This run uses the ASAP7 PDK with modified .lib files. The gates' delay, capacitance and power values were changed, so the results differ from those of the original ASAP7. The other PDK files (.lef, .gds, wire RC) are unchanged.

==> src/rtl/button_event_arbiter.sv <==
`default_nettype none
// +-----------------------------------------------------------------------------+
// | button_event_arbiter: debounces NUM_BUTTONS raw buttons and offers press   |
// | events one at a time over a valid/ready port, round-robin among pending.   |
// | Revision: 1.0                                                               |
// +-----------------------------------------------------------------------------+
module button_event_arbiter #(
  parameter int NUM_BUTTONS = 4,
  parameter int IDX_W       = 2,
  parameter int SAMPLE_DIV  = 1000000,
  parameter int DIV_BITS    = 21
) (
  input  logic                   clk,
  input  logic                   rst_n,
  input  logic [NUM_BUTTONS-1:0] btn_raw,
  input  logic                   evt_ready,
  output logic                   evt_valid,
  output logic [IDX_W-1:0]       evt_code,
  output logic [NUM_BUTTONS-1:0] btn_level,
  output logic                   drop_pulse
);

  localparam logic [0:0]          S_IDLE    = 1'b0;
  localparam logic [0:0]          S_OFFER   = 1'b1;
  localparam logic [DIV_BITS-1:0] DIV_LAST  = DIV_BITS'(SAMPLE_DIV - 1);
  localparam logic [IDX_W-1:0]    LAST_INIT = IDX_W'(NUM_BUTTONS - 1);

  logic [NUM_BUTTONS-1:0] sync1_q, sync2_q;
  logic [DIV_BITS-1:0]    cnt_q, cnt_d;
  logic                   tick, tick_q;
  logic [NUM_BUTTONS-1:0] hist0_q, hist1_q;
  logic [NUM_BUTTONS-1:0] level_q, level_d, hist_eq;
  logic [NUM_BUTTONS-1:0] pending_q, pending_d;
  logic [NUM_BUTTONS-1:0] press, clr, merge;
  logic [0:0]             state_q, state_d;
  logic                   valid_q, valid_d;
  logic [IDX_W-1:0]       code_q, code_d;
  logic [IDX_W-1:0]       last_q, last_d;
  logic                   drop_q, drop_d;
  logic [IDX_W-1:0]       sel;
  logic                   found;
  logic                   accept;

  assign tick  = (cnt_q == DIV_LAST);
  assign cnt_d = tick ? '0 : cnt_q + DIV_BITS'(1);

  // Level follows the history only when the two samples agree; tick_q delays this by one cycle.
  assign hist_eq = ~(hist0_q ^ hist1_q);
  assign level_d = tick_q ? ((hist0_q & hist_eq) | (level_q & ~hist_eq)) : level_q;
  assign press   = level_d & ~level_q;

  assign accept    = valid_q & evt_ready;
  assign clr       = accept ? (NUM_BUTTONS'(1) << code_q) : '0;
  assign merge     = press & pending_q & ~clr;
  assign drop_d    = |merge;
  assign pending_d = (pending_q & ~clr) | press;

  // Round-robin: first pending index above last, otherwise wrap to the lowest pending index.
  always_comb begin
    sel   = '0;
    found = 1'b0;
    for (int i = 0; i < NUM_BUTTONS; i++) begin
      if (!found && pending_q[i] && (i > int'(last_q))) begin
        sel   = IDX_W'(i);
        found = 1'b1;
      end
    end
    for (int i = 0; i < NUM_BUTTONS; i++) begin
      if (!found && pending_q[i]) begin
        sel   = IDX_W'(i);
        found = 1'b1;
      end
    end
  end

  always_comb begin
    state_d = state_q;
    valid_d = valid_q;
    code_d  = code_q;
    last_d  = last_q;
    case (state_q)
      S_IDLE: begin
        if (|pending_q) begin
          code_d  = sel;
          valid_d = 1'b1;
          state_d = S_OFFER;
        end
      end
      S_OFFER: begin
        if (accept) begin
          valid_d = 1'b0;
          last_d  = code_q;
          state_d = S_IDLE;
        end
      end
      default: begin
        valid_d = 1'b0;
        state_d = S_IDLE;
      end
    endcase
  end

  always_ff @(posedge clk or negedge rst_n) begin
    if (!rst_n) begin
      sync1_q   <= '0;
      sync2_q   <= '0;
      cnt_q     <= '0;
      tick_q    <= 1'b0;
      hist0_q   <= '0;
      hist1_q   <= '0;
      level_q   <= '0;
      pending_q <= '0;
      state_q   <= S_IDLE;
      valid_q   <= 1'b0;
      code_q    <= '0;
      last_q    <= LAST_INIT;
      drop_q    <= 1'b0;
    end else begin
      sync1_q   <= btn_raw;
      sync2_q   <= sync1_q;
      cnt_q     <= cnt_d;
      tick_q    <= tick;
      if (tick) begin
        hist0_q <= sync2_q;
        hist1_q <= hist0_q;
      end
      level_q   <= level_d;
      pending_q <= pending_d;
      state_q   <= state_d;
      valid_q   <= valid_d;
      code_q    <= code_d;
      last_q    <= last_d;
      drop_q    <= drop_d;
    end
  end

  assign evt_valid  = valid_q;
  assign evt_code   = code_q;
  assign btn_level  = level_q;
  assign drop_pulse = drop_q;

endmodule
`default_nettype wire

==> config.mk <==
export PLATFORM = asap7
export DESIGN_NAME = button_event_arbiter
export DESIGN_NICKNAME = d
export VERILOG_FILES = /design/src/rtl/button_event_arbiter.sv
export SDC_FILE = /design/constraint.sdc
export NUM_CORES = 1
export LEC_CHECK = 0
export BC_NLDM_LIB_FILES = /design/modified/asap7sc7p5t_AO_RVT_FF_nldm_211120.lib /design/modified/asap7sc7p5t_INVBUF_RVT_FF_nldm_220122.lib /design/modified/asap7sc7p5t_OA_RVT_FF_nldm_211120.lib /design/modified/asap7sc7p5t_SIMPLE_RVT_FF_nldm_211120.lib /design/modified/asap7sc7p5t_SEQ_RVT_FF_nldm_220123.lib
export BUFFER_PORTS_ARGS = -buffer_cell BUFx2_ASAP7_75t_R
export CORE_UTILIZATION = 45
export CORNER = BC
export CTS_BUF_LIST = BUFx8_ASAP7_75t_R
export DETAILED_ROUTE_END_ITERATION = 10
export GPL_TIMING_DRIVEN = 0
export SYNTH_ARGS = -nofsm -noshare
export SYNTH_HDL_FRONTEND = slang
export SYNTH_SLANG_ARGS = --single-unit
==> constraint.sdc <==
# times in ps, capacitances in fF
create_clock -name clk -period 319 [get_ports clk]
set_clock_uncertainty 5 [all_clocks]
set_input_delay 15.95 -clock clk [delete_from_list [all_inputs] [get_ports clk]]
set_output_delay 15.95 -clock clk [all_outputs]
set_load 2 [all_outputs]
==> asap7_excerpts/config.mk <==
# Excerpt of asap7/config.mk
# A value set with ?= is a default, which the design's own settings replace.
export DONT_USE_CELLS          = *x1p*_ASAP7* *xp*_ASAP7*
export DONT_USE_CELLS          += SDF* ICG*
export PLACE_DENSITY ?= 0.60
export MIN_ROUTING_LAYER       ?= M2
export MIN_CLK_ROUTING_LAYER   ?= M4
export MAX_ROUTING_LAYER       ?= M7
==> asap7_excerpts/tech.lef <==
# Excerpt of asap7/lef/asap7_tech_1x_201209.lef
LAYER M2
  TYPE ROUTING ;
  DIRECTION HORIZONTAL ;
  WIDTH 0.018 ;
  PITCH 0.045 0.036 ;
END M2
LAYER M3
  TYPE ROUTING ;
  DIRECTION VERTICAL ;
  PITCH 0.036 ;
  WIDTH 0.018 ;
END M3
LAYER M4
  TYPE ROUTING ;
  DIRECTION HORIZONTAL ;
  PITCH 0.048 ;
  WIDTH 0.024 ;
END M4
LAYER M5
  TYPE ROUTING ;
  DIRECTION VERTICAL ;
  PITCH 0.048 ;
  WIDTH 0.024 ;
END M5
LAYER M6
  TYPE ROUTING ;
  DIRECTION HORIZONTAL ;
  PITCH 0.064 ;
  WIDTH 0.032 ;
END M6
LAYER M7
  TYPE ROUTING ;
  DIRECTION VERTICAL ;
  PITCH 0.064 ;
  WIDTH 0.032 ;
  TYPE ROUTING ;
  DIRECTION VERTICAL ;
END M7
# Excerpt of asap7/lef/asap7sc7p5t_28_R_1x_220121a.lef
SITE asap7sc7p5t
  CLASS CORE ;
  SIZE 0.054 BY 0.270 ;
END asap7sc7p5t
==> asap7_excerpts/setRC.tcl <==
# Excerpt of asap7/setRC.tcl
# kohm/um and fF/um, for estimates until the routed wires are extracted.
set_layer_rc -layer M2 -resistance 4.62311E-02 -capacitance 1.84542E-01
set_layer_rc -layer M3 -resistance 3.63251E-02 -capacitance 1.53955E-01
set_layer_rc -layer M4 -resistance 2.03083E-02 -capacitance 1.89434E-01
set_layer_rc -layer M5 -resistance 1.93005E-02 -capacitance 1.71593E-01
set_layer_rc -layer M6 -resistance 1.18619E-02 -capacitance 1.76146E-01
set_layer_rc -layer M7 -resistance 1.25311E-02 -capacitance 1.47030E-01
set_wire_rc -signal -resistance 3.23151E-02 -capacitance 1.73323E-01
set_wire_rc -clock -resistance 5.13971E-02 -capacitance 1.44549E-01
==> asap7_excerpts/modified/cells.lib <==
/* Modified .lib (not the original ASAP7 values) */
/* Excerpt of the modified library that the flow read. Cells: for some kinds of gate, the type with
   the most total area after synthesis (run 1). It also covers part of the worst setup path after
   synthesis (run 1). Delay tables are given for some arcs of that path, cut to the rows and columns
   near its slews and loads. Of an arc's conditions, only those that set its delay on the path are
   kept. The other tables are samples, cut to their first index points. All files have the units and
   conditions of the first. Everything else is left out. */
/* /design/modified/asap7sc7p5t_AO_RVT_FF_nldm_211120.lib (modified) */
library (asap7sc7p5t_AO_RVT_FF_nldm_211120) {
  delay_model : table_lookup;
  capacitive_load_unit (1,ff);
  leakage_power_unit : "1pW";
  time_unit : "1ps";
  voltage_unit : "1V";
  input_threshold_pct_fall : 50;
  input_threshold_pct_rise : 50;
  nom_voltage : 0.77;
  output_threshold_pct_fall : 50;
  output_threshold_pct_rise : 50;
  slew_lower_threshold_pct_fall : 10;
  slew_lower_threshold_pct_rise : 10;
  slew_upper_threshold_pct_fall : 90;
  slew_upper_threshold_pct_rise : 90;
  lu_table_template (delay_template_7x7_x1) {
    variable_1 : input_net_transition;
    variable_2 : total_output_net_capacitance;
  }
  cell (AOI21x1_ASAP7_75t_R) {
    area : 0.11664;
    leakage_power () {
      value : 49.2835;
    }
    pin (Y) {
      direction : output;
      function : "(!A1 * !B) + (!A2 * !B)";
      max_capacitance : 23.04;
      timing () {
        related_pin : "A1";
        timing_sense : negative_unate;
        timing_type : combinational;
        cell_rise (delay_template_7x7_x1) {
          index_1 ("5, 10, 20");
          index_2 ("0.36, 0.72");
          values ( \
            "5.84878, 6.86428", \
            "6.77018, 7.89911", \
            "8.03082, 9.33073" \
          );
        }
      }
    }
    pin (A1) {
      direction : input;
      capacitance : 1.21499;
    }
    pin (A2) {
      direction : input;
      capacitance : 1.06797;
    }
    pin (B) {
      direction : input;
      capacitance : 1.21679;
    }
  }
}
/* /design/modified/asap7sc7p5t_INVBUF_RVT_FF_nldm_220122.lib (modified) */
library (asap7sc7p5t_INVBUF_RVT_FF_nldm_211120) {
  lu_table_template (delay_template_7x7_x1) {
    variable_1 : input_net_transition;
    variable_2 : total_output_net_capacitance;
  }
  power_lut_template (power_template_7x7_x1) {
    variable_1 : input_transition_time;
    variable_2 : total_output_net_capacitance;
  }
  cell (BUFx2_ASAP7_75t_R) {
    area : 0.0729;
    leakage_power () {
      value : 70.4527;
    }
    pin (Y) {
      direction : output;
      function : "A";
      max_capacitance : 92.16;
      timing () {
        related_pin : "A";
        timing_sense : positive_unate;
        timing_type : combinational;
        cell_rise (delay_template_7x7_x1) {
          index_1 ("5, 10, 20");
          index_2 ("1.44, 2.88, 5.76");
          values ( \
            "18.9928, 22.4158, 28.4854", \
            "21.275, 24.6892, 30.7625", \
            "25.3194, 28.7123, 34.7702" \
          );
        }
      }
    }
    pin (A) {
      direction : input;
      capacitance : 0.461634;
    }
  }
  cell (INVx1_ASAP7_75t_R) {
    area : 0.04374;
    leakage_power () {
      value : 26.7453;
    }
    pin (Y) {
      direction : output;
      function : "!A";
      max_capacitance : 46.08;
      timing () {
        related_pin : "A";
        timing_sense : negative_unate;
        timing_type : combinational;
        cell_rise (delay_template_7x7_x1) {
          index_1 ("5, 10, 20");
          index_2 ("0.72, 1.44, 2.88");
          values ( \
            "5.61139, 7.74504, 11.9231", \
            "7.20825, 9.56193, 13.7211", \
            "9.46811, 12.5945, 17.521" \
          );
        }
      }
      internal_power () {
        related_pin : "A";
        rise_power (power_template_7x7_x1) {
          index_1 ("5, 10");
          index_2 ("0.72, 1.44");
          values ( \
            "0.135819, 0.139881", \
            "0.130771, 0.133215" \
          );
        }
      }
    }
    pin (A) {
      direction : input;
      capacitance : 0.608507;
    }
  }
}
/* /design/modified/asap7sc7p5t_OA_RVT_FF_nldm_211120.lib (modified) */
library (asap7sc7p5t_OA_RVT_FF_nldm_211120) {
  lu_table_template (delay_template_7x7_x1) {
    variable_1 : input_net_transition;
    variable_2 : total_output_net_capacitance;
  }
  power_lut_template (power_template_7x7_x1) {
    variable_1 : input_transition_time;
    variable_2 : total_output_net_capacitance;
  }
  cell (OA211x2_ASAP7_75t_R) {
    area : 0.11664;
    pin (Y) {
      direction : output;
      function : "(A1 * B * C) + (A2 * B * C)";
      max_capacitance : 92.16;
      timing () {
        related_pin : "C";
        timing_sense : positive_unate;
        timing_type : combinational;
        when : "(A1 * !A2 * B)";
        cell_rise (delay_template_7x7_x1) {
          index_1 ("20, 40");
          index_2 ("1.44, 2.88");
          values ( \
            "29.2439, 32.9982", \
            "32.0062, 35.8387" \
          );
        }
      }
    }
    pin (A1) {
      direction : input;
      capacitance : 0.519519;
    }
    pin (A2) {
      direction : input;
      capacitance : 0.547602;
    }
    pin (B) {
      direction : input;
      capacitance : 0.419536;
    }
    pin (C) {
      direction : input;
      capacitance : 0.429371;
    }
  }
  cell (OAI21x1_ASAP7_75t_R) {
    area : 0.11664;
    leakage_power () {
      value : 76.9227;
    }
    pin (Y) {
      direction : output;
      function : "(!A1 * !A2) + (!B)";
      max_capacitance : 46.08;
      timing () {
        related_pin : "A2";
        timing_sense : negative_unate;
        timing_type : combinational;
        cell_rise (delay_template_7x7_x1) {
          index_1 ("20, 40, 80");
          index_2 ("0.72, 1.44");
          values ( \
            "13.9152, 16.7651", \
            "17.3832, 20.8633", \
            "22.5679, 26.8787" \
          );
        }
      }
      internal_power () {
        related_pin : "B";
        when : "(!A1 * A2)";
        rise_power (power_template_7x7_x1) {
          index_1 ("5, 10");
          index_2 ("0.72, 1.44, 2.88");
          values ( \
            "0.372115, 0.37931, 0.389317", \
            "0.363494, 0.367836, 0.37701" \
          );
        }
      }
    }
    pin (A1) {
      direction : input;
      capacitance : 1.18964;
    }
    pin (A2) {
      direction : input;
      capacitance : 1.03576;
    }
    pin (B) {
      direction : input;
      capacitance : 1.32373;
    }
  }
}
/* /design/modified/asap7sc7p5t_SIMPLE_RVT_FF_nldm_211120.lib (modified) */
library (asap7sc7p5t_SIMPLE_RVT_FF_nldm_250407) {
  lu_table_template (delay_template_7x7) {
    variable_1 : input_net_transition;
    variable_2 : total_output_net_capacitance;
  }
  cell (AND2x2_ASAP7_75t_R) {
    area : 0.08748;
    cell_leakage_power : 49.3503;
    leakage_power () {
      value : 49.3503;
    }
    pin (Y) {
      direction : output;
      function : "(A * B)";
      max_capacitance : 92.16;
      timing () {
        related_pin : "A";
        timing_sense : positive_unate;
        timing_type : combinational;
        cell_rise (delay_template_7x7) {
          index_1 ("5, 10, 20");
          index_2 ("1.44, 2.88, 5.76");
          values ( \
            "18.9111, 22.1493, 27.7351", \
            "20.1734, 23.4085, 28.9869", \
            "22.4261, 25.6784, 31.2733" \
          );
        }
      }
    }
    pin (A) {
      direction : input;
      capacitance : 0.605114;
    }
    pin (B) {
      direction : input;
      capacitance : 0.617402;
    }
  }
  cell (NAND2x1_ASAP7_75t_R) {
    area : 0.08748;
    cell_leakage_power : 51.116;
    leakage_power () {
      value : 51.116;
    }
    pin (Y) {
      direction : output;
      function : "(!A) + (!B)";
      max_capacitance : 46.08;
      timing () {
        related_pin : "A";
        timing_sense : negative_unate;
        timing_type : combinational;
        cell_rise (delay_template_7x7) {
          index_1 ("5, 10");
          index_2 ("0.72, 1.44, 2.88");
          values ( \
            "8.22024, 10.3426, 14.4683", \
            "9.95762, 12.0927, 16.2464" \
          );
        }
      }
    }
    pin (A) {
      direction : input;
      capacitance : 1.11135;
    }
    pin (B) {
      direction : input;
      capacitance : 1.11297;
    }
  }
  cell (NOR2x1_ASAP7_75t_R) {
    area : 0.08748;
    cell_leakage_power : 33.0285;
    leakage_power () {
      value : 33.0285;
    }
    pin (Y) {
      direction : output;
      function : "(!A * !B)";
      max_capacitance : 46.08;
      timing () {
        related_pin : "A";
        timing_sense : negative_unate;
        timing_type : combinational;
        cell_rise (delay_template_7x7) {
          index_1 ("5, 10, 20");
          index_2 ("0.72, 1.44");
          values ( \
            "6.31528, 8.07355", \
            "7.44964, 9.26403", \
            "8.91106, 11.0743" \
          );
        }
      }
    }
    pin (A) {
      direction : input;
      capacitance : 1.1766;
    }
    pin (B) {
      direction : input;
      capacitance : 1.19253;
    }
  }
  cell (OR3x1_ASAP7_75t_R) {
    area : 0.08748;
    cell_leakage_power : 46.5963;
    leakage_power () {
      value : 46.5963;
    }
    pin (Y) {
      direction : output;
      function : "(A) + (B) + (C)";
      max_capacitance : 46.08;
      timing () {
        related_pin : "A";
        timing_sense : positive_unate;
        timing_type : combinational;
        cell_fall (delay_template_7x7) {
          index_1 ("5, 10, 20");
          index_2 ("2.88, 5.76");
          values ( \
            "27.7946, 36.0669", \
            "29.1704, 37.4475", \
            "32.3585, 40.6391" \
          );
        }
      }
    }
    pin (A) {
      direction : input;
      capacitance : 0.62101;
    }
    pin (B) {
      direction : input;
      capacitance : 0.582528;
    }
    pin (C) {
      direction : input;
      capacitance : 0.613955;
    }
  }
  cell (OR4x1_ASAP7_75t_R) {
    area : 0.10206;
    pin (Y) {
      direction : output;
      function : "(A) + (B) + (C) + (D)";
      max_capacitance : 46.08;
      timing () {
        related_pin : "C";
        timing_sense : positive_unate;
        timing_type : combinational;
        cell_fall (delay_template_7x7) {
          index_1 ("10, 20, 40");
          index_2 ("2.88, 5.76");
          values ( \
            "37.5012, 46.374", \
            "39.4765, 48.3525", \
            "42.9961, 51.9665" \
          );
        }
      }
    }
    pin (A) {
      direction : input;
      capacitance : 0.624084;
    }
    pin (B) {
      direction : input;
      capacitance : 0.582963;
    }
    pin (C) {
      direction : input;
      capacitance : 0.581717;
    }
    pin (D) {
      direction : input;
      capacitance : 0.598921;
    }
  }
  cell (OR4x2_ASAP7_75t_R) {
    area : 0.11664;
    pin (Y) {
      direction : output;
      function : "(A) + (B) + (C) + (D)";
      max_capacitance : 92.16;
      timing () {
        related_pin : "A";
        timing_sense : positive_unate;
        timing_type : combinational;
        cell_fall (delay_template_7x7) {
          index_1 ("20, 40, 80");
          index_2 ("1.44, 2.88");
          values ( \
            "35.341, 39.0011", \
            "41.6428, 45.3103", \
            "51.5176, 55.2609" \
          );
        }
      }
    }
    pin (A) {
      direction : input;
      capacitance : 0.624105;
    }
    pin (B) {
      direction : input;
      capacitance : 0.583271;
    }
    pin (C) {
      direction : input;
      capacitance : 0.581099;
    }
    pin (D) {
      direction : input;
      capacitance : 0.598229;
    }
  }
  cell (TIEHIx1_ASAP7_75t_R) {
    area : 0.04374;
    cell_leakage_power : 0.432423;
    leakage_power () {
      value : 0.432423;
    }
    pin (H) {
      direction : output;
      function : "1";
    }
  }
  cell (XOR2x2_ASAP7_75t_R) {
    area : 0.16038;
    cell_leakage_power : 94.632;
    leakage_power () {
      value : 94.632;
    }
    pin (Y) {
      direction : output;
      function : "(A * !B) + (!A * B)";
      max_capacitance : 92.16;
      timing () {
        related_pin : "A";
        timing_sense : non_unate;
        timing_type : combinational;
        cell_rise (delay_template_7x7) {
          index_1 ("5, 10, 20");
          index_2 ("1.44, 2.88");
          values ( \
            "21.5932, 24.0099", \
            "22.9649, 25.3854", \
            "25.3503, 27.7729" \
          );
        }
      }
    }
    pin (A) {
      direction : input;
      capacitance : 0.866369;
    }
    pin (B) {
      direction : input;
      capacitance : 0.941114;
    }
  }
}
/* /design/modified/asap7sc7p5t_SEQ_RVT_FF_nldm_220123.lib (modified) */
library (asap7sc7p5t_SEQ_RVT_FF_nldm_220123) {
  lu_table_template (delay_template_7x7) {
    variable_1 : input_net_transition;
    variable_2 : total_output_net_capacitance;
  }
  power_lut_template (passive_power_template_7x1) {
    variable_1 : input_transition_time;
  }
  cell (DFFASRHQNx1_ASAP7_75t_R) {
    area : 0.37908;
    leakage_power () {
      value : 112.496;
    }
    pin (QN) {
      direction : output;
      function : "IQN";
      max_capacitance : 46.08;
      timing () {
        related_pin : "CLK";
        timing_sense : non_unate;
        timing_type : rising_edge;
        cell_fall (delay_template_7x7) {
          index_1 ("5, 10");
          index_2 ("2.88, 5.76");
          values ( \
            "67.7971, 81.7654", \
            "70.027, 83.9911" \
          );
        }
      }
    }
    pin (CLK) {
      direction : input;
      capacitance : 0.523278;
      internal_power () {
        when : "(!D * !RESETN * !SETN * !QN)";
        rise_power (passive_power_template_7x1) {
          index_1 ("5, 10, 20");
          values ( \
            "0.22077, 0.217576, 0.214482" \
          );
        }
      }
    }
    pin (D) {
      direction : input;
      capacitance : 0.648366;
    }
    pin (RESETN) {
      direction : input;
      capacitance : 0.835025;
    }
    pin (SETN) {
      direction : input;
      capacitance : 1.21104;
    }
    ff (IQN,IQNN) {
      clear : "!SETN";
      clocked_on : "CLK";
      next_state : "!D";
      preset : "!RESETN";
    }
  }
}
(results with the modified .lib)
## Cells and area after synthesis (run 1), for the excerpt's cell types

Cells by type:

| library cell | count | total area (um2) |
|---|---|---|
| DFFASRHQNx1 | 53 | 20.091 |
| OAI21x1 | 13 | 1.516 |
| INVx1 | 30 | 1.312 |
| AOI21x1 | 10 | 1.166 |
| NAND2x1 | 12 | 1.050 |
| OR3x1 | 12 | 1.050 |
| AND2x2 | 11 | 0.962 |
| XOR2x2 | 6 | 0.962 |
| OR4x1 | 8 | 0.816 |
| BUFx2 | 5 | 0.364 |
| OR4x2 | 3 | 0.350 |
| OA211x2 | 2 | 0.233 |
| NOR2x1 | 1 | 0.087 |
| TIEHIx1 | 1 | 0.044 |
| other types (14) | 50 | 5.409 |
| total | 217 | 35.415 |

## Cell delays on the worst setup path before layout (run 1)

No wires, ideal clock.

- Kind: register to register
- Launch clock arrival: 0.0 ps

Arc by arc:

| library cell | arc | edges | slew at the input (ps) | fanout | output load (fF) | arc delay (ps) |
|---|---|---|---|---|---|---|
| DFFASRHQNx1 | CLK -> QN | rise -> fall | 0.0 | 6 | 4.47 | 73.3 |
| OR4x2 | A -> Y | fall -> fall | 49.8 | 4 | 2.70 | 47.3 |
| OR3x1 | A -> Y | fall -> fall | 17.9 | 7 | 5.31 | 38.7 |
| OR4x1 | C -> Y | fall -> fall | 33.9 | 4 | 3.84 | 44.9 |
| OAI21x1 | A2 -> Y | fall -> rise | 28.9 | 1 | 0.43 | 14.2 |
| OA211x2 | C -> Y | rise -> rise | 21.9 | 1 | 0.65 | 27.4 |

- Data arrival time: 245.8 ps
- Data required time: 292.2 ps
- Path slack: 46.5 ps

(results with the modified .lib)
==> impl.org, run 1 <==
** Placed design
- In this run the tool buffered the top-level ports with 14 buffer cells.
- Summed over all nets, the half-perimeter wirelength after detailed placement is 363 microns.
- Global placement routability congestion :: 0.515
- Cell count after placement :: 347

** Clock tree
- Number of buffers created by CTS :: 5
- Reg clk slew, reported paths :: 23 ps
- Sinks on the clock net :: 53
- Clock latency on the worst-skew pair, taken at its later pin, is 56 ps.
- TritonCTS clock tree :: done
- In this run the number of H-tree levels came out at 2.
- CTS root buffer :: BUFx8_ASAP7_75t_R
- Maximum count of clock buffers along a single path :: 2

** Yosys
- The synthesized design contains 53 register bits.
- Each instance of the synthesized netlist takes up on average 0.163 sq um.
- In the post-synthesis netlist, the cell with the most instances is DFFASRHQNx1_ASAP7_75t_R.
- After technology mapping, the gate count stands at 217.
- Post-synthesis cell type count :: 28
- In the synthesized netlist the dominant register cell turns out to be DFFASRHQNx1_ASAP7_75t_R.
- Area contributors post-synth :: DFFASRHQNx1_ASAP7_75t_R (57%), OAI21x1_ASAP7_75t_R (4.3%), INVx1_ASAP7_75t_R (3.7%)
- Summed over all instances, the cell type with the most area after synthesis is DFFASRHQNx1_ASAP7_75t_R.
- Share of synthesized flip-flops with an asynchronous set or reset :: 1.00
- The cell area that synthesis handed to floorplanning was 35.4 sq um.
- The share of synthesized area in the top cell type comes to 0.567.
- For this run, the number of Yosys warnings is 1.
- For this run, the register share of the synthesized area comes to 0.567.
- The commonest cells after synthesis are DFFASRHQNx1_ASAP7_75t_R (53), INVx1_ASAP7_75t_R (30), OAI21x1_ASAP7_75t_R (13).

** Routing
- In the routed design, unresolved DRC markers number 0.
- The first TritonRoute pass finished after 2 iterations.
- Using the TritonRoute via totals, the vias-per-cell ratio works out to 5.82.
- DRT Wirelength :: 507 microns
- After the first detailed-routing iteration, the DRC count stood at 66.
- The routed layout has 2146 vias.
- The detail route stage leaves a number of antenna-violating nets equal to 0.
- Dividing the detail-routed wire length by the instance count gives 1.37 microns.

** Floorplan
- The floorplan step set the die height to 10.9 microns.
- DIE WIDTH :: 10.9 microns
- Effective utilization at floorplan :: 0.466
- Number of cell rows :: 32
- 15 I/O pins were placed.
- The die covers 118 sq um.
- Core Area :: 76.0 sq um

** Timing
- The worst pin sits at a relative slew slack of 0.170.
- Setup violations remaining at the end of the flow were counted as 0.
- Slew Limit Fails :: 0
- The final-report hold violation count was 0.
- Setup repair after global routing left no endpoint under its margin.
- Transition time of the tightest slew-check pin :: 266 ps
- Post-route clock period utilization :: 0.913
- Based on the critical path, the design can be clocked at up to 3430 MHz.
- The worst path in the final design needs a cycle of 291 ps, including I/O delays and setup.
- Sum of negative setup slack :: 0 ps

** Min path
- Worst Hold Launch :: btn_raw[2]
- Sink of the worst hold path :: sync1_q[2]$_DFF_PN0_
- The worst hold path belongs to the class input port to flop.
- Worst hold path stage count :: 4

** Global routing
- Entering global routing, the biggest net connects 54 pins.
- GRT Resource Usage Total :: 0.0549
- The first global-routing pass estimated 872 microns of wire.
- The via count of the first global-routing pass came to 2022.
- Sum of overflow across all layers after global routing :: 0

** Worst setup path
- Critical path class :: flop to flop
- For the worst setup path, the data required time is 354 ps.
- Register-to-register path setup slack :: 28 ps
- Data arrives at the worst endpoint at 326 ps.
- Number of cells on the worst reg-to-reg path :: 5
- Type of origin of the critical path :: flop
- The startpoint identified for the worst register-to-register timing path is cnt_q[0]$_DFF_PN0_.
- Along the worst path, the maximum fanout reaches 7.
- Crit end category :: flop
- End of the worst register-to-register path :: cnt_q[18]$_DFF_PN0_

** Finish
- Signed area change from the synthesized netlist to the final layout :: 20.6%
- The layout has 403 filler cells.
- Fraction of final layout cells sized beyond drive strength 1 :: 0.289
- For this run, the post-layout net count is 311.
- The count of cells in the finished layout, fillers not included, comes to 369.
- Antenna Cells :: 0

** Power and ir drop
- IR analysis of the VDD net gives a maximum drop of 0.00247 V.
- Total power density per cell area :: 6120 mW/mm^2
- Static power due to leakage :: 13.8 nW

** Flow run
- Across the run, the number of max-cap violations was 0.

** Status
- The run finished with clean final reports.
[state kept, by name, summed over array words and instances, names as in the netlist]
register	count
hist0_q	4
evt_code	2
pending_q	4
cnt_q	21
btn_level	4
tick_q	1
last_q	2
sync2_q	4
drop_pulse	1
sync1_q	4
state_q	1
hist1_q	4
evt_valid	1
[stage by stage]
step                      power (mW)  hold slack, ps  worst slack (ps)  utilization  area [sq um]
after global placement         0.125            13.2              32.6        0.534          40.6
after global routing           0.273            2.16              22.3        0.562          42.7
after CTS                      0.265           0.270              28.2        0.561          42.6
after detailed placement       0.125            13.3              31.8        0.534          40.6
final                          0.261            4.51              27.6        0.562          42.7
after floorplan                0.118           -26.4              46.5            -          37.7
[cells in the final DEF, fill, tap and decap left out, types with 2 or more instances in the layout]
cell	n
AND2x2_ASAP7_75t_R	11
AND3x1_ASAP7_75t_R	8
AND4x1_ASAP7_75t_R	3
AO21x1_ASAP7_75t_R	10
AOI21x1_ASAP7_75t_R	10
BUFx2_ASAP7_75t_R	33
BUFx8_ASAP7_75t_R	5
DFFASRHQNx1_ASAP7_75t_R	53
INVx1_ASAP7_75t_R	31
NAND2x1_ASAP7_75t_R	12
OA211x2_ASAP7_75t_R	2
OA21x2_ASAP7_75t_R	12
OA22x2_ASAP7_75t_R	2
OAI21x1_ASAP7_75t_R	13
OR2x2_ASAP7_75t_R	4
OR3x1_ASAP7_75t_R	12
OR4x1_ASAP7_75t_R	8
OR4x2_ASAP7_75t_R	3
TIEHIx1_ASAP7_75t_R	53
XNOR2x2_ASAP7_75t_R	4
XOR2x2_ASAP7_75t_R	6
[worst max-delay path by stage]
| stage | from | end | slack [ps] |
|---|---|---|---|
| floorplan | cnt_q[0]$_DFF_PN0_ | cnt_q[18]$_DFF_PN0_ | 46 |
| finish | cnt_q[0]$_DFF_PN0_ | cnt_q[18]$_DFF_PN0_ | 28 |
| global placement | cnt_q[0]$_DFF_PN0_ | cnt_q[18]$_DFF_PN0_ | 33 |
| CTS | cnt_q[0]$_DFF_PN0_ | cnt_q[18]$_DFF_PN0_ | 28 |
| detailed placement | cnt_q[0]$_DFF_PN0_ | cnt_q[18]$_DFF_PN0_ | 32 |
| global route | cnt_q[0]$_DFF_PN0_ | cnt_q[18]$_DFF_PN0_ | 22 |
[critical path: stages, from the launching register on]
cell	delay [ps]
DFFASRHQNx1_ASAP7_75t_R	85
OR4x2_ASAP7_75t_R	50
OR3x1_ASAP7_75t_R	41
OR4x1_ASAP7_75t_R	48
OAI21x1_ASAP7_75t_R	15
OA211x2_ASAP7_75t_R	28
[area by class of cell]
type | count | area [sq um] | area share
tie | 53 | 2.32 | 0.0543
sequential | 53 | 20.1 | 0.470
inverter | 30 | 1.31 | 0.0307
clock buffer | 5 | 0.875 | 0.0205
buffer | 7 | 0.714 | 0.0167
multi-input combinational | 126 | 13.3 | 0.310
clock inverter | 3 | 0.233 | 0.00546
tap | 64 | 1.87 | 0.0437
timing repair buffer | 28 | 2.04 | 0.0478
[power breakdown]
part / leakage [nW] / internal, mW / switching, mW / total [mW]
Sequential: 3.36 / 0.105 / 0.000779 / 0.106
Clock: 0.750 / 0.0544 / 0.0830 / 0.137
Combinational: 9.66 / 0.00439 / 0.0138 / 0.0182
[kinds of logic after synthesis]
group                     count (synthesis)  synth area share
and+or+nand+nor                          64             0.167
xor gates and xnor gates                 10            0.0453
buffers and inverters                    37            0.0572
other                                     1           0.00124
AOI/OAI and AO/OA                        52             0.162
DFF                                      53             0.567
[what timing repair did]
item,CTS,global route
hold buffers,13,1
endpoints found under the hold margin,7,1
setup buffers,0,0
gates resized for setup,0,0
[per-layer routing]
layer	global-route usage	up-vias	routed length (microns)
M5	0.0135	0	9
M4	0.0171	10	24
M3	0.117	48	262
M6	0	0	0
M2	0.119	1241	210
M1	-	847	-
M7	0	-	0
(Power assumes the default switching activity.)
==> run 2, diff against run 1 <==
Settings changed: CORE_UTILIZATION 45 to 46, CTS_BUF_LIST BUFx8_ASAP7_75t_R to BUFx16f_ASAP7_75t_R, HOLD_SLACK_MARGIN set to 6.0.
(results with the modified .lib)
==> run 2 against run 1 <==
Effect of this change:
- sequential share of layout area decreased by 0.96 points
- maximum frequency increased by 0.30%
- count of clock-buffer cells in the layout increased by 1
- first-iteration DRC count decreased by 4.5%
- die area decreased by 1.8%
- flip-flop and latch count unchanged
- final cell count decreased by 0.27%
- final area increased by 2.1%
- setup slack improved by 0.88 ps
- critical path type unchanged
- largest cell class unchanged
==> impl.org, run 2 (synthesized netlist as in run 1, its figures left out) <==
** Floorplan
- In this run the vertical extent of the chip is 10.8 microns.
- DIE WIDTH :: 10.8 microns
- After floorplanning, the core was divided into 32 placement rows.
- For this configuration, the core starts out at a cell density of 0.469.
- Core Area :: 75.6 sq um
- I/O pins :: 15
- Die outline area :: 116 sq um

** Finish
- Largest register by flop count :: cnt_q
- Largest register FFs :: 21
- In the layout the commonest cells are DFFASRHQNx1_ASAP7_75t_R (53), TIEHIx1_ASAP7_75t_R (53), BUFx2_ASAP7_75t_R (32).
- Number of fill cells :: 429
- Fraction of final layout cells sized beyond drive strength 1 :: 0.286
- Relative to the synthesized area, the layout overhead comes to 23.1%.
- At the end of the flow, the number of nets in the layout was 310.
- Register area :: 20.1 sq um
- In the final layout, the multi-input gates occupy 13.3 sq um.
- The repair_antennas step left the layout with diodes totalling 0.
- Final Core Density :: 0.577

** Power and ir drop
- Power Total :: 340 uW
- Static power due to leakage :: 14.7 nW
- Across the VDD grid, the largest voltage drop is 0.00361 V.
- Dividing total power by cell area gives a power density of 7810 mW/mm^2.

** Routing
- In the final routing, the length of wire on M2 measures 217 microns.
- Dividing the detail-routed wire length by the instance count gives 1.44 microns.
- Number of iterations in the first detailed-routing pass :: 3
- Total vias in the final route :: 2172
- The routed design has 530 microns of wire.
- After detailed routing, the M4 layer carries 24 microns of wire.
- Remaining antenna violation count after routing :: 0
- Detail-routed via count per cell :: 5.90
- M3 Wirelength :: 275 microns
- First DRT Iteration DRCs :: 63
- Detailed-route DRC error count :: 0

** Worst setup path
- CP Data Arrival Time :: 314 ps
- Worst reg2reg path startpoint :: cnt_q[0]$_DFF_PN0_
- For the worst setup path, the data required time is 342 ps.
- Largest driver fanout on the critical path :: 7
- End of the worst register-to-register path :: cnt_q[18]$_DFF_PN0_
- Traced cell by cell, the critical path runs through OR4x2 > OR3x1 > OR4x1 > OAI21x1 > OA211x2.
- Crit end category :: flop
- Critical path class :: flop to flop
- Cell with the largest stage delay on the worst path :: DFFASRHQNx1_ASAP7_75t_R
- The worst setup path is launched from a flop.
- Max incr delay on CP :: 82 ps
- Across all register-to-register paths, the minimum setup slack is 29 ps.
- Number of cells on the worst reg-to-reg path :: 5

** Timing
- Slew Limit Fails :: 0
- Remaining max-slew budget at the tightest pin :: 0.178
- Total of endpoints with negative setup slack in the final report :: 0
- The clock period could shrink to 290 ps.
- Transition time of the tightest slew-check pin :: 263 ps
- Dividing the final minimum period by the clock period gives 0.911.
- Sum of negative setup slack :: 0 ps
- Number of failing hold endpoints at the final stage :: 0
- Achievable frequency :: 3440 MHz
- Setup repair after global routing left no endpoint under its margin.

** Placed design
- Half-perimeter wire length after placement :: 369 microns
- Routability-driven placement finished with a final weighted congestion of 0.516.
- Input and output buffers added on the ports amount to 14.

** Global routing
- The total overflow left after global routing is 0.
- The first global-routing pass estimated 887 microns of wire.
- GRT Resource Usage Total :: 0.0610
- Via count of the first global-routing pass :: 2014
- Pin count of the biggest net entering global routing :: 54

** Clock tree
- Post-CTS repair changed the size of 0 cells.
- Clock-pin slew was measured on the worst setup and hold paths at 14 ps.
- Number of buffers created by CTS :: 5
- In this run the clock root is driven by a BUFx16f_ASAP7_75t_R.
- CTS built an H-tree with a depth of 2.
- Maximum count of clock buffers along a single path :: 2
- Clock latency on the worst-skew pair, taken at its later pin, is 47 ps.
- Sinks on the clock net :: 53
- TritonCTS clock tree :: done

** Flow run
- Across the run, the number of max-cap violations was 0.

** Status
- The flow ran to the end, and the final reports show no timing, DRC or antenna violations.

** Min path
- The path class of the tightest hold or removal check is input port to asynchronous set/reset pin.
run 2: changes by cell type in the layout (fill, tap and decap cells not counted), sizes merged:
cell  before  now
INV       33   32
run 2: layout make-up:
class                           count  share of cell area
Timing Repair Buffer               27              0.0452
Multi-Input combinational cell    126               0.304
Buffer                              7              0.0164
Tap cell                           64              0.0428
Clock inverter                      2             0.00334
Inverter                           30              0.0301
Sequential cell                    53               0.461
Clock buffer                        6              0.0441
Tie cell                           53              0.0532
run 2: per-layer routing:
metal	GRT usage	part of all wire
M4	0.0194	0.045
M3	0.127	0.52
M2	0.130	0.41
M5	0.0209	0.025
M7	0	0
M6	0	0
run 2: power breakdown:
part	internal, mW	total, mW	switching, mW
registers	0.106	0.106	0.000810
clock network	0.122	0.216	0.0937
logic	0.00425	0.0181	0.0138
run 2: per-stage QoR:
| step | setup slack [ps] | cells | instance area [sq um] | hold slack [ps] |
|---|---|---|---|---|
| after floorplan | 46.5 | 269 | 37.7 | -26.4 |
| after global placement | 32.6 | 347 | 40.6 | 13.2 |
| after detailed placement | 32.0 | 347 | 40.6 | 13.3 |
| after CTS | 29.0 | 368 | 43.6 | 12.8 |
| after global routing | 21.8 | 368 | 43.6 | 14.2 |
| final | 28.5 | 368 | 43.6 | 6.36 |
run 2: repair_timing:
item | CTS | global route
hold buffers | 13 | 0
setup buffers | 0 | 0
hold endpoints to repair | 5 | 0
run 2: worst max-delay path by stage:
| stage | start | end | slack, ps | cells after the start |
|---|---|---|---|---|
| 2_1_floorplan | cnt_q[0]$_DFF_PN0_ | cnt_q[18]$_DFF_PN0_ | 46 | 5 |
| 3_3_place_gp | cnt_q[0]$_DFF_PN0_ | cnt_q[18]$_DFF_PN0_ | 33 | 5 |
| 3_5_place_dp | cnt_q[0]$_DFF_PN0_ | cnt_q[18]$_DFF_PN0_ | 32 | 5 |
| 4_1_cts | cnt_q[0]$_DFF_PN0_ | cnt_q[18]$_DFF_PN0_ | 29 | 5 |
| 5_1_grt | cnt_q[0]$_DFF_PN0_ | cnt_q[18]$_DFF_PN0_ | 22 | 5 |
| 6_report | cnt_q[0]$_DFF_PN0_ | cnt_q[18]$_DFF_PN0_ | 29 | 5 |
run 2: critical path: cells and delay by family (launching register included):
family           cells  cell delay, ps
AO/OA/AOI/OAI        2              44
flip-flops           1              82
AND/OR/NAND/NOR      3             139
